`config.mk`:
```
export PLATFORM = asap7
export DESIGN_NAME = seven_seg_scan_driver
export DESIGN_NICKNAME = d
export VERILOG_FILES = /design/src/rtl/seven_seg_scan_driver.sv
export SDC_FILE = /design/constraint.sdc
export NUM_CORES = 1
export LEC_CHECK = 0
export BUFFER_PORTS_ARGS = -buffer_cell BUFx3_ASAP7_75t_R
export CAP_MARGIN = 40
export CORE_MARGIN = 2
export CORE_UTILIZATION = 28
export CORNER = BC
export CTS_BUF_LIST = BUFx4_ASAP7_75t_R BUFx8_ASAP7_75t_R
export CTS_CLUSTER_SIZE = 12
export DETAILED_ROUTE_END_ITERATION = 16
export GPL_TIMING_DRIVEN = 0
export PLACE_DENSITY_LB_ADDON = 0.1
export SLEW_MARGIN = 20
export SYNTH_ARGS = -nofsm -noshare
export SYNTH_HDL_FRONTEND = slang
export SYNTH_SLANG_ARGS = --single-unit
```
`constraint.sdc`:
```
# times in ps, capacitances in fF
create_clock -name clk -period 350 [get_ports clk]
set_clock_uncertainty 10 [all_clocks]
set_input_delay 35 -clock clk [delete_from_list [all_inputs] [get_ports clk]]
set_output_delay 35 -clock clk [all_outputs]
set_load 1 [all_outputs]
```
`src/rtl/seven_seg_scan_driver.sv`:
```
// Four-digit common-anode hex scanner for a 16-bit adder sum and its carry-out.
// Mid-frame loads wait in a shadow register and reach the display only at the frame wrap.
module seven_seg_scan_driver #(
    parameter int REFRESH_DIV  = 50000,
    parameter int BLANK_CYCLES = 16
) (
    input  logic        clk,
    input  logic        reset,
    input  logic        load,
    input  logic [15:0] value,
    input  logic        carry,
    input  logic        blank_lz,
    output logic [3:0]  an,
    output logic [6:0]  seg,
    output logic        dp
);
    localparam int CNT_MAX = (REFRESH_DIV > BLANK_CYCLES) ? REFRESH_DIV : BLANK_CYCLES;
    localparam int CNT_W   = (CNT_MAX > 1) ? $clog2(CNT_MAX) : 1;
    localparam logic [CNT_W-1:0] SHOW_LAST  = CNT_W'(REFRESH_DIV - 1);
    localparam logic [CNT_W-1:0] BLANK_LAST = CNT_W'((BLANK_CYCLES > 0) ? BLANK_CYCLES - 1 : 0);

    typedef enum logic [1:0] {IDLE, SHOW, BLANK} state_t;

    state_t           state_q, state_d;
    logic [1:0]       idx_q, idx_d;
    logic [CNT_W-1:0] cnt_q, cnt_d;
    logic [15:0]      shadow_val_q, shadow_val_d, disp_val_q, disp_val_d;
    logic             shadow_car_q, shadow_car_d, disp_car_q, disp_car_d;
    logic             pending_q, pending_d;
    logic [3:0]       an_q, an_d;
    logic [6:0]       seg_q, seg_d;
    logic             dp_q, dp_d;
    logic             wrap;
    logic [3:0]       nibble;
    logic             suppress;

    function automatic logic [6:0] hex7(input logic [3:0] h);
        case (h)
            4'h0: hex7 = 7'h40;  4'h1: hex7 = 7'h79;  4'h2: hex7 = 7'h24;  4'h3: hex7 = 7'h30;
            4'h4: hex7 = 7'h19;  4'h5: hex7 = 7'h12;  4'h6: hex7 = 7'h02;  4'h7: hex7 = 7'h78;
            4'h8: hex7 = 7'h00;  4'h9: hex7 = 7'h10;  4'hA: hex7 = 7'h08;  4'hB: hex7 = 7'h03;
            4'hC: hex7 = 7'h46;  4'hD: hex7 = 7'h21;  4'hE: hex7 = 7'h06;  default: hex7 = 7'h0E;
        endcase
    endfunction

    always_comb begin
        // NOTE: every _d gets a hold default first so no path through this block infers a latch.
        state_d      = state_q;
        idx_d        = idx_q;
        cnt_d        = cnt_q;
        shadow_val_d = shadow_val_q;
        shadow_car_d = shadow_car_q;
        disp_val_d   = disp_val_q;
        disp_car_d   = disp_car_q;
        pending_d    = pending_q;

        case (state_q)
            IDLE: if (load) begin
                state_d = SHOW;
                idx_d   = 2'd0;
                cnt_d   = '0;
            end
            SHOW: if (cnt_q == SHOW_LAST) begin
                cnt_d = '0;
                if (BLANK_CYCLES == 0) idx_d = idx_q + 2'd1;
                else                   state_d = BLANK;
            end else begin
                cnt_d = cnt_q + CNT_W'(1);
            end
            BLANK: if (cnt_q == BLANK_LAST) begin
                cnt_d   = '0;
                idx_d   = idx_q + 2'd1;
                state_d = SHOW;
            end else begin
                cnt_d = cnt_q + CNT_W'(1);
            end
            default: state_d = IDLE;
        endcase

        wrap = (state_q != IDLE) && (idx_q == 2'd3) && (idx_d == 2'd0);
        if (state_q == IDLE || wrap) begin
            if (load) begin
                disp_val_d = value;
                disp_car_d = carry;
                pending_d  = 1'b0;
            end else if (pending_q) begin
                disp_val_d = shadow_val_q;
                disp_car_d = shadow_car_q;
                pending_d  = 1'b0;
            end
        end else if (load) begin
            shadow_val_d = value;
            shadow_car_d = carry;
            pending_d    = 1'b1;
        end

        // Outputs are decoded from the next state so they land on the same edge as it.
        an_d     = 4'hF;
        seg_d    = 7'h7F;
        dp_d     = 1'b1;
        nibble   = disp_val_d[{idx_d, 2'b00} +: 4];
        suppress = blank_lz && (idx_d != 2'd0) && ((disp_val_d >> {idx_d, 2'b00}) == 16'd0);
        if (state_d == SHOW) begin
            if (!suppress) begin
                an_d[idx_d] = 1'b0;
                seg_d       = hex7(nibble);
            end
            if (idx_d == 2'd3 && disp_car_d) begin
                an_d[3] = 1'b0;
                dp_d    = 1'b0;
            end
        end
    end

    always_ff @(posedge clk) begin
        if (reset) begin
            state_q      <= IDLE;
            idx_q        <= 2'd0;
            cnt_q        <= '0;
            shadow_val_q <= 16'd0;
            shadow_car_q <= 1'b0;
            disp_val_q   <= 16'd0;
            disp_car_q   <= 1'b0;
            pending_q    <= 1'b0;
            an_q         <= 4'hF;
            seg_q        <= 7'h7F;
            dp_q         <= 1'b1;
        end else begin
            // NOTE: non-blocking assignments so every register samples pre-edge values.
            state_q      <= state_d;
            idx_q        <= idx_d;
            cnt_q        <= cnt_d;
            shadow_val_q <= shadow_val_d;
            shadow_car_q <= shadow_car_d;
            disp_val_q   <= disp_val_d;
            disp_car_q   <= disp_car_d;
            pending_q    <= pending_d;
            an_q         <= an_d;
            seg_q        <= seg_d;
            dp_q         <= dp_d;
        end
    end

    assign an  = an_q;
    assign seg = seg_q;
    assign dp  = dp_q;
endmodule

```
==> flow_metrics.py, run 1 <==
metrics = {
    "drt": {
        "drc": 0,
        "first_pass_iters": 2,
        "totalWireLength_mm": 1.42,
        "vias": 4369,
        "drt-initial-drc-count": 62,
        "wl_per_cell_um": 2.26,
        "routed_via_density": 6.97,
        "m4_wirelength_um": 115,
        "topRoutingLayerUsed": "M5",
        "dr_wl_m3_um": 576,
        "antenna_left": 0,
        "drt-m2-wl_um": 695,
    },
    "global_route": {
        "grt_max_degree": 12,
        "track_usage": 0.0525,
        "overflow": 0,
        "grt_pass1_vias": 3968,
        "grt_pass1_wl_mm": 2.17,
    },
    "floorplanning": {
        "die_area_um2": 330,
        "die_x_um": 18.2,
        "ioPinCount": 33,
        "initial_core_util": 0.289,
        "rows": 51,
        "fp.dieH_um": 18.2,
        "core_um2": 194,
    },
    "setup_path": {
        "cpMostUsedCell": "OR4x1",
        "path_class": "register to register",
        "crit_arrival_ps": 380,
        "worstPathCellList": "OR4x1 > OR5x1 > BUFx3 > OR5x1 > AND3x4 > BUFx6f > OA211x2 > OR4x1 > OA221x2 > AO31x2 > OR4x1",
        "r2r-start": "cnt_q[0]$_SDFFE_PP0P_",
        "path_max_fanout": 7,
        "ff2ff_path_depth": 11,
        "worst-path-buf-inv": 2,
        "cp_num_cells": 11,
        "worstSetupStartpoint": "cnt_q[0]$_SDFFE_PP0P_",
        "required_ps": 385,
        "critPathLaunchType": "register",
        "slowest_stage": "DFFHQNx2",
        "critPathMaxStageDelay_ps": 44,
        "path_delay_family": "simple AND/OR/NAND/NOR gates",
        "endpoint_kind": "register",
    },
    "logic_synthesis": {
        "syn_nets": 472,
        "yosysSeqAreaShare": 0.348,
        "ys_ff_latch": 67,
        "async_reset_ff_frac": 0,
        "syn_area_um2": 56.1,
        "avgSynthCellArea_um2": 0.124,
        "synthCells": 451,
        "yosysUniqueCellTypes": 32,
        "ys_warn_count": 1,
        "ys_dominant_reg_cell": "DFFHQNx1",
    },
    "cts": {
        "cts_root_buffer": "BUFx4",
        "clk_pin_slew_ps": 19,
        "cts_htree_levels": 3,
        "cts_tree": "done",
        "numCtsBuffers": 9,
        "clk_latency_ps": 48,
        "cts_max_path_buffers": 2,
        "cts_sinks": 67,
    },
    "sta": {
        "hold_violations": 0,
        "relSlewSlack": 0.809,
        "whs_ps": 6.73,
        "tightestPinTransition_ps": 61.0,
        "slew_violations": 0,
        "finalSetupViolCount": 0,
        "fin_crit_sh": 0.986,
        "max_freq_mhz": 2900,
        "grt_setup_unrepaired": "yes",
        "min_period_ps": 345,
    },
    "placed_design": {
        "io_buffers": 30,
        "gp_congestion": 0.591,
        "hpwl_mm": 1.04,
    },
    "power_and_ir_drop": {
        "total_power_w": 0.000707,
        "leakage_nw": 42.8,
        "ir_worst_vdd_mv": 2.03,
        "power.density_nw_per_um2": 10600,
    },
    "cells_and_area": {
        "layout_common_cells": "DFFHQNx1, OA211x2, INVx1, BUFx3, BUFx2",
        "syn_to_final_growth_pct": 18.6,
        "fin_nets": 541,
        "drive_gt1_frac": 0.429,
        "utilization": 0.343,
        "final_common_cell": "DFFHQNx1",
        "n_antenna_cell": 0,
    },
    "flow_run": {
        "cap_violations": 0,
    },
    "min_path": {
        "holdPathStages": 3,
        "worstHoldStart": "reset",
        "hold_path.class": "input port to register",
    },
    "outcome": {
        "status": "complete, no violations",
    },
}
## cell type report
type | count | area, µm²
fillers | 962 | 128
multi-input cells | 308 | 32.9
flip-flops and latches | 67 | 19.6
repair buffers | 58 | 4.87
well taps | 102 | 2.97
plain buffers | 29 | 2.45
inverters | 47 | 2.06
clock buffers | 12 | 1.37
clock inverters | 4 | 0.292
## synth_stat cells, types with 3 or more instances
library cell	instances	area [µm²]
BUFx2	26	1.90
BUFx3	4	0.350
AOI211x1	4	0.700
OR2x2	16	1.40
NOR3x1	6	0.962
OA211x2	51	5.95
OR4x1	8	0.816
AOI21x1	7	0.816
AND3x1	21	1.84
NAND3x1	3	0.481
OR3x1	23	2.01
NOR2x1	25	2.19
AO211x2	4	0.933
AND4x1	5	0.510
AO21x1	27	2.36
INVx1	47	2.06
XNOR2x2	4	0.642
AO32x1	14	1.63
NAND2x1	34	2.97
AND2x2	28	2.45
AOI22x1	4	0.583
DFFHQNx1	67	19.5
OR5x1	3	0.350
OA21x2	5	0.510
OAI21x1	5	0.583
## registers in the layout, summed over array words and instances, names as in the netlist
| signal | count |
|---|---|
| shadow_val_q | 16 |
| disp_val_q | 16 |
| dp | 1 |
| state_q | 2 |
| cnt_q | 16 |
| pending_q | 1 |
| shadow_car_q | 1 |
| an | 4 |
| idx_q | 2 |
| seg | 7 |
| disp_car_q | 1 |
## per-stage QoR
stage	setup WS, ps	instances	TNS [ps]	instance area, µm²
final	4.94	627	0	66.5
after global routing	-2.23	627	-3.05	66.5
after CTS	-2.47	625	-3.76	66.0
after detailed placement	-28.1	583	-231	61.9
after global placement	-28.7	583	-234	61.9
after floorplan	1.32	451	0	56.3
## where the power goes
| group | total [W] | switching, W | internal [W] |
|---|---|---|---|
| sequential | 0.000324 | 0.0000105 | 0.000313 |
| combinational | 0.000173 | 0.0000855 | 0.0000879 |
| clock | 0.000210 | 0.000111 | 0.0000987 |
## worst min-delay path: cells and delay by family
| kind | cells | cell delay (ps) |
|---|---|---|
| buffers and inverters | 2 | 30 |
| AND/OR/NAND/NOR | 1 | 10 |
## final timing paths
path                         endpoint  slack (ps)
max                 seg[1]$_SDFF_PP1_           5
min          disp_val_q[1]$_SDFF_PP0_           7
max reg2reg         seg[1]$_SDFF_PP1_           5
min reg2reg    cnt_q[14]$_SDFFE_PP0P_          42
## routing by layer
layer,up-vias,track usage
M7,-,0
M6,0,0
M5,0,0.0160
M4,21,0.0149
M3,206,0.0862
M2,2403,0.140
M1,1739,-
## cell families after synthesis
group / synth area share
xor+xnor: 0.0172
compound gates: 0.267
flops: 0.348
simple gates: 0.291
buf+inv: 0.0767
## timing repair
action                     4_1_cts  5_1_grt
gates resized for setup         10        6
setup endpoints to repair       11       10
hold endpoints to repair        20        0
setup buffers                    8        2
pin swaps                        8        7
cloned                           1        0
hold buffers                    18        0
Power figures use the tool's default switching activity.
==> run 2, diff against run 1 <==
clock period = 310 ps   (was 350 ps; I/O delays follow)
==> flow_metrics.py, run 2 (synthesis results as in run 1) <==
metrics = {
    "drt": {
        "first_pass_iters": 4,
        "totalWireLength_mm": 1.43,
        "vias": 4447,
        "m4_wirelength_um": 118,
        "dr_wl_m3_um": 592,
        "routed_via_density": 6.95,
        "drc": 0,
        "antenna_left": 0,
        "drt-m2-wl_um": 695,
        "wl_per_cell_um": 2.24,
        "drt-initial-drc-count": 125,
    },
    "sta": {
        "min_period_ps": 343,
        "whs_ps": 4.60,
        "finalSetupViolCount": 11,
        "tightestPinTransition_ps": 60.8,
        "timing.final.ws_setup_ps": -32.8,
        "slew_violations": 0,
        "grt_setup_unrepaired": "yes",
        "fin_crit_sh": 1.11,
        "relSlewSlack": 0.810,
        "max_freq_mhz": 2920,
        "hold_violations": 0,
        "finalSetupTns_ps": -292,
    },
    "cts": {
        "cts_sinks": 67,
        "clk_pin_slew_ps": 17,
        "cts_max_path_buffers": 2,
        "cts_root_buffer": "BUFx4",
        "cts_htree_levels": 3,
        "numCtsBuffers": 9,
        "cts_tree": "done",
        "clk_latency_ps": 47,
    },
    "placed_design": {
        "dp_slack_ps": -68.8,
        "hpwl_mm": 1.03,
        "io_buffers": 30,
        "gp_congestion": 0.588,
    },
    "cells_and_area": {
        "fin_nets": 554,
        "syn_to_final_growth_pct": 21.4,
        "drive_gt1_frac": 0.446,
        "utilization": 0.351,
        "layout_common_cells": "DFFHQNx1, BUFx3, OA211x2, INVx1, BUFx2",
        "multi_input_area_um2": 33.2,
        "final_common_cell": "DFFHQNx1",
        "n_antenna_cell": 0,
        "regArea_um2": 19.6,
        "reg_top3": "cnt_q (16), disp_val_q (16), shadow_val_q (16)",
        "n_fill_cell": 930,
    },
    "power_and_ir_drop": {
        "ir_worst_vdd_mv": 2.92,
        "power.density_nw_per_um2": 11900,
        "total_power_w": 0.000813,
        "leakage_nw": 45.0,
    },
    "global_route": {
        "grt_pass1_vias": 3913,
        "grt_max_degree": 12,
        "grt_pass1_wl_mm": 2.18,
        "track_usage": 0.0528,
        "overflow": 0,
        "grtUsagem3": 0.0886,
        "use_m2": 0.139,
        "use_m4": 0.0156,
        "grt_busiest_layer": "M2",
    },
    "min_path": {
        "min_to": "shadow_val_q[3]$_SDFFE_PP0P_",
        "hold_path.class": "input port to register",
        "holdPathStages": 3,
        "worstHoldStart": "value[3]",
    },
    "floorplanning": {
        "ioPinCount": 33,
        "die_x_um": 18.2,
        "initial_core_util": 0.289,
        "core_um2": 194,
        "rows": 51,
        "die_area_um2": 330,
        "fp.dieH_um": 18.2,
    },
    "setup_path": {
        "critPathLaunchType": "register",
        "slowest_stage": "DFFHQNx2",
        "ff2ff_path_depth": 12,
        "cpMostUsedCell": "OR4x1",
        "crit_arrival_ps": 380,
        "required_ps": 347,
        "path_delay_family": "simple AND/OR/NAND/NOR gates",
        "worstPathCellList": "OR4x1 > OR5x1 > BUFx3 > OR5x1 > AND3x4 > BUFx6f > OA211x2 > OR4x1 > BUFx6f > AND3x4 > AND3x1 > OR4x1",
        "path_max_fanout": 8,
        "r2r-start": "cnt_q[0]$_SDFFE_PP0P_",
        "endpoint_kind": "register",
        "r2r-end": "seg[1]$_SDFF_PP1_",
        "critPathMaxStageDelay_ps": 44,
        "worst-path-buf-inv": 3,
        "reg2reg_slack_ps": -33,
        "path_class": "register to register",
    },
    "outcome": {
        "violations": "setup timing",
        "status": "finished with violations",
    },
    "flow_run": {
        "cap_violations": 0,
    },
}
## run 2: worst min-delay path, cell delays in order
cell and delay [ps]:
BUFx2 10, BUFx3 12, OA211x2 21
## run 2: where the power goes
part / switching (W) / internal (W) / leakage [nW]
sequential: 0.0000120 / 0.000354 / 10.6
combinational: 0.0000988 / 0.000105 / 33.0
clock: 0.000125 / 0.000118 / 1.32
total: 0.000236 / 0.000577 / 45.0
## run 2: routing by layer
layer  up-vias  share of wire
M1        1765              -
M2        2438           0.48
M3         224           0.41
M4          20          0.082
M5           0          0.018
M6           0              0
M7           -              0
## run 2: worst max path at each step
stage	startpoint	slack, ps	end	cells past startpoint
final	cnt_q[0]$_SDFFE_PP0P_	-33	seg[1]$_SDFF_PP1_	12
after detailed placement	cnt_q[0]$_SDFFE_PP0P_	-69	seg[1]$_SDFF_PP1_	11
after global routing	cnt_q[0]$_SDFFE_PP0P_	-42	seg[1]$_SDFF_PP1_	12
after CTS	cnt_q[0]$_SDFFE_PP0P_	-37	seg[1]$_SDFF_PP1_	11
after global placement	cnt_q[0]$_SDFFE_PP0P_	-69	seg[1]$_SDFF_PP1_	11
after floorplan	cnt_q[0]$_SDFFE_PP0P_	-39	seg[1]$_SDFF_PP1_	11
## run 2: cell type report
type	instances	share of cell area
Tap cell	102	0.0437
Clock inverter	4	0.00407
Timing Repair Buffer	70	0.0887
Buffer	30	0.0375
Inverter	47	0.0302
Multi-Input combinational cell	308	0.487
Clock buffer	12	0.0212
Sequential cell	67	0.287
## run 2: what timing repair did
action | CTS | global route
cloned | 1 | 0
setup endpoints to repair | 12 | 13
gates resized for setup | 9 | 8
hold endpoints to repair | 24 | 0
pin swaps | 10 | 14
setup buffers | 12 | 10
hold buffers | 18 | 0
## run 2: per-stage QoR
step,cells,area (µm²)
3_5_place_dp,583,61.9
2_1_floorplan,451,56.3
3_3_place_gp,583,61.9
4_1_cts,630,66.9
6_report,640,68.1
5_1_grt,640,68.1
==> run 3, diff against run 2 <==
CORE_UTILIZATION = 52   (was 28)
TNS_END_PERCENT = 30   (was default)
==> flow_metrics.py, run 3 (synthesis results as in run 1) <==
metrics = {
    "setup_path": {
        "cp-endpoint": "seg[1]$_SDFF_PP1_",
        "reg2reg_slack_ps": -32,
        "r2r-start": "cnt_q[1]$_SDFFE_PP0P_",
        "ff2ff_path_depth": 11,
        "cpMostUsedCell": "OR4x1",
        "critPathLaunchType": "register",
        "required_ps": 346,
        "crit_arrival_ps": 378,
        "endpoint_kind": "register",
        "slowest_stage": "DFFHQNx2",
        "path_max_fanout": 7,
        "critPathMaxStageDelay_ps": 44,
        "path_class": "register to register",
        "r2r-end": "seg[1]$_SDFF_PP1_",
        "worstSetupStartpoint": "cnt_q[1]$_SDFFE_PP0P_",
        "worstPathCellList": "OR4x1 > OR5x1 > BUFx3 > OR5x1 > AND3x4 > BUFx6f > OA211x2 > OR4x1 > OA221x2 > AO31x2 > OR4x1",
    },
    "placed_design": {
        "place_area_um2": 61.1,
        "gp_congestion": 0.601,
        "placed_cells": 555,
        "io_buffers": 30,
        "hpwl_um": 891,
    },
    "power_and_ir_drop": {
        "clockPowerShare": 0.282,
        "leakage_nw": 43.3,
        "pwr-share-seq": 0.467,
        "p_sw_w": 0.000230,
        "switching_share": 0.294,
        "comb_power_share": 0.251,
        "p_int_w": 0.000552,
        "total_power_w": 0.000783,
        "power.density_nw_per_um2": 11900,
        "ir_worst_vdd_mv": 4.73,
    },
    "drt": {
        "vias": 4480,
        "drt-initial-drc-count": 142,
        "routed_via_density": 7.47,
        "antenna_left": 0,
        "wl_per_cell_um": 2.06,
        "first_pass_iters": 3,
        "totalWireLength_mm": 1.24,
        "drc": 0,
    },
    "floorplanning": {
        "die_x_um": 14.4,
        "initial_core_util": 0.544,
        "die_area_um2": 207,
        "ioPinCount": 33,
        "rows": 37,
        "core_um2": 103,
        "fp.dieH_um": 14.4,
    },
    "global_route": {
        "grt_max_degree": 12,
        "overflow": 0,
        "grt_pass1_vias": 3997,
        "grt_pass1_wl_mm": 1.94,
        "track_usage": 0.0703,
    },
    "sta": {
        "whs_ps": 4.47,
        "finalSetupViolCount": 13,
        "timing.final.ws_setup_ps": -32.1,
        "fin_crit_sh": 1.10,
        "max_freq_mhz": 2920,
        "tightestPinTransition_ps": 61.1,
        "relSlewSlack": 0.809,
        "slew_violations": 0,
        "hold_violations": 0,
        "min_period_ps": 342,
        "grt_setup_unrepaired": "yes",
    },
    "cells_and_area": {
        "syn_to_final_growth_pct": 17.2,
        "fin_nets": 542,
        "reg_top3": "cnt_q (16), disp_val_q (16), shadow_val_q (16)",
        "drive_gt1_frac": 0.428,
        "n_antenna_cell": 0,
        "layout_common_cells": "DFFHQNx1, OA211x2, INVx1, BUFx3, BUFx2",
        "final_common_cell": "DFFHQNx1",
        "fin_area_um2": 65.7,
        "layoutNonFillerInstCount": 600,
    },
    "cts": {
        "cts_root_buffer": "BUFx4",
        "clk_pin_slew_ps": 18,
        "cts_tree": "done",
        "cts_sinks": 67,
        "numCtsBuffers": 9,
        "cts_htree_levels": 3,
        "clk_latency_ps": 47,
        "cts_max_path_buffers": 2,
    },
    "flow_run": {
        "cap_violations": 0,
    },
    "outcome": {
        "violations": "setup timing",
        "status": "finished with violations",
    },
    "min_path": {
        "hold_path.class": "input port to register",
    },
}
## run 3: cell types whose count changed in the layout (fill, tap and decap cells not counted), sizes merged
cell and delta:
BUF -13, INV +1
## run 3: power groups by stage
stage / Sequential (W) / Clock, W / Combinational, W
4_1_cts: 0.000365 / 0.000222 / 0.000191
6_report: 0.000365 / 0.000221 / 0.000197
5_1_grt: 0.000366 / 0.000231 / 0.000204
2_1_floorplan: 0.000375 / 0 / 0.000151
3_5_place_dp: 0.000377 / 0 / 0.000182
3_3_place_gp: 0.000377 / 0 / 0.000180
## run 3: critical path: cells and delay by family, from the launching register on
kind / cells / cell delay [ps]
simple gates: 6 / 180
flops: 1 / 44
compound gates: 3 / 72
buf+inv: 2 / 32
## run 3: layout make-up
class	instances	area (µm²)
plain buffers	29	2.60
clock buffers	11	1.20
clock inverters	5	0.335
fillers	565	37.3
inverters	47	2.06
multi-input cells	308	32.7
flip-flops and latches	67	19.6
well taps	74	2.16
repair buffers	59	5.07
## run 3: metal layers
metal	wire, µm	up-vias	share of wire	global-route usage
M4	135	23	0.11	0.0214
M7	0	-	0	0
M1	-	1741	-	-
M2	521	2433	0.42	0.175
M3	553	283	0.45	0.126
M6	0	0	0	0
M5	26	0	0.021	0.0211
## run 3: what timing repair did
action,4_1_cts,5_1_grt
setup buffers,8,3
setup endpoints to repair,12,13
hold buffers,18,0
endpoints found under the hold margin,24,0
pin swaps,10,7
gates cloned,1,0
resized for setup,9,7
## run 3: worst min path at each step
stage,startpoint,endpoint,slack [ps],depth (start not counted)
floorplan,carry,shadow_car_q$_SDFFE_PP0P_,32,1
global placement,cnt_q[9]$_SDFFE_PP0P_,cnt_q[9]$_SDFFE_PP0P_,39,2
detailed placement,cnt_q[9]$_SDFFE_PP0P_,cnt_q[9]$_SDFFE_PP0P_,39,2
CTS,reset,disp_val_q[1]$_SDFF_PP0_,3,3
global route,value[8],shadow_val_q[8]$_SDFFE_PP0P_,2,3
finish,value[14],shadow_val_q[14]$_SDFFE_PP0P_,4,3
## run 3: through the flow
stage / worst slack (ps) / utilization / TNS (ps)
2_1_floorplan: -38.7 / - / -350
3_3_place_gp: -62.8 / 0.593 / -623
3_5_place_dp: -62.0 / 0.593 / -621
4_1_cts: -34.9 / 0.634 / -363
5_1_grt: -38.9 / 0.638 / -430
6_report: -32.1 / 0.638 / -332
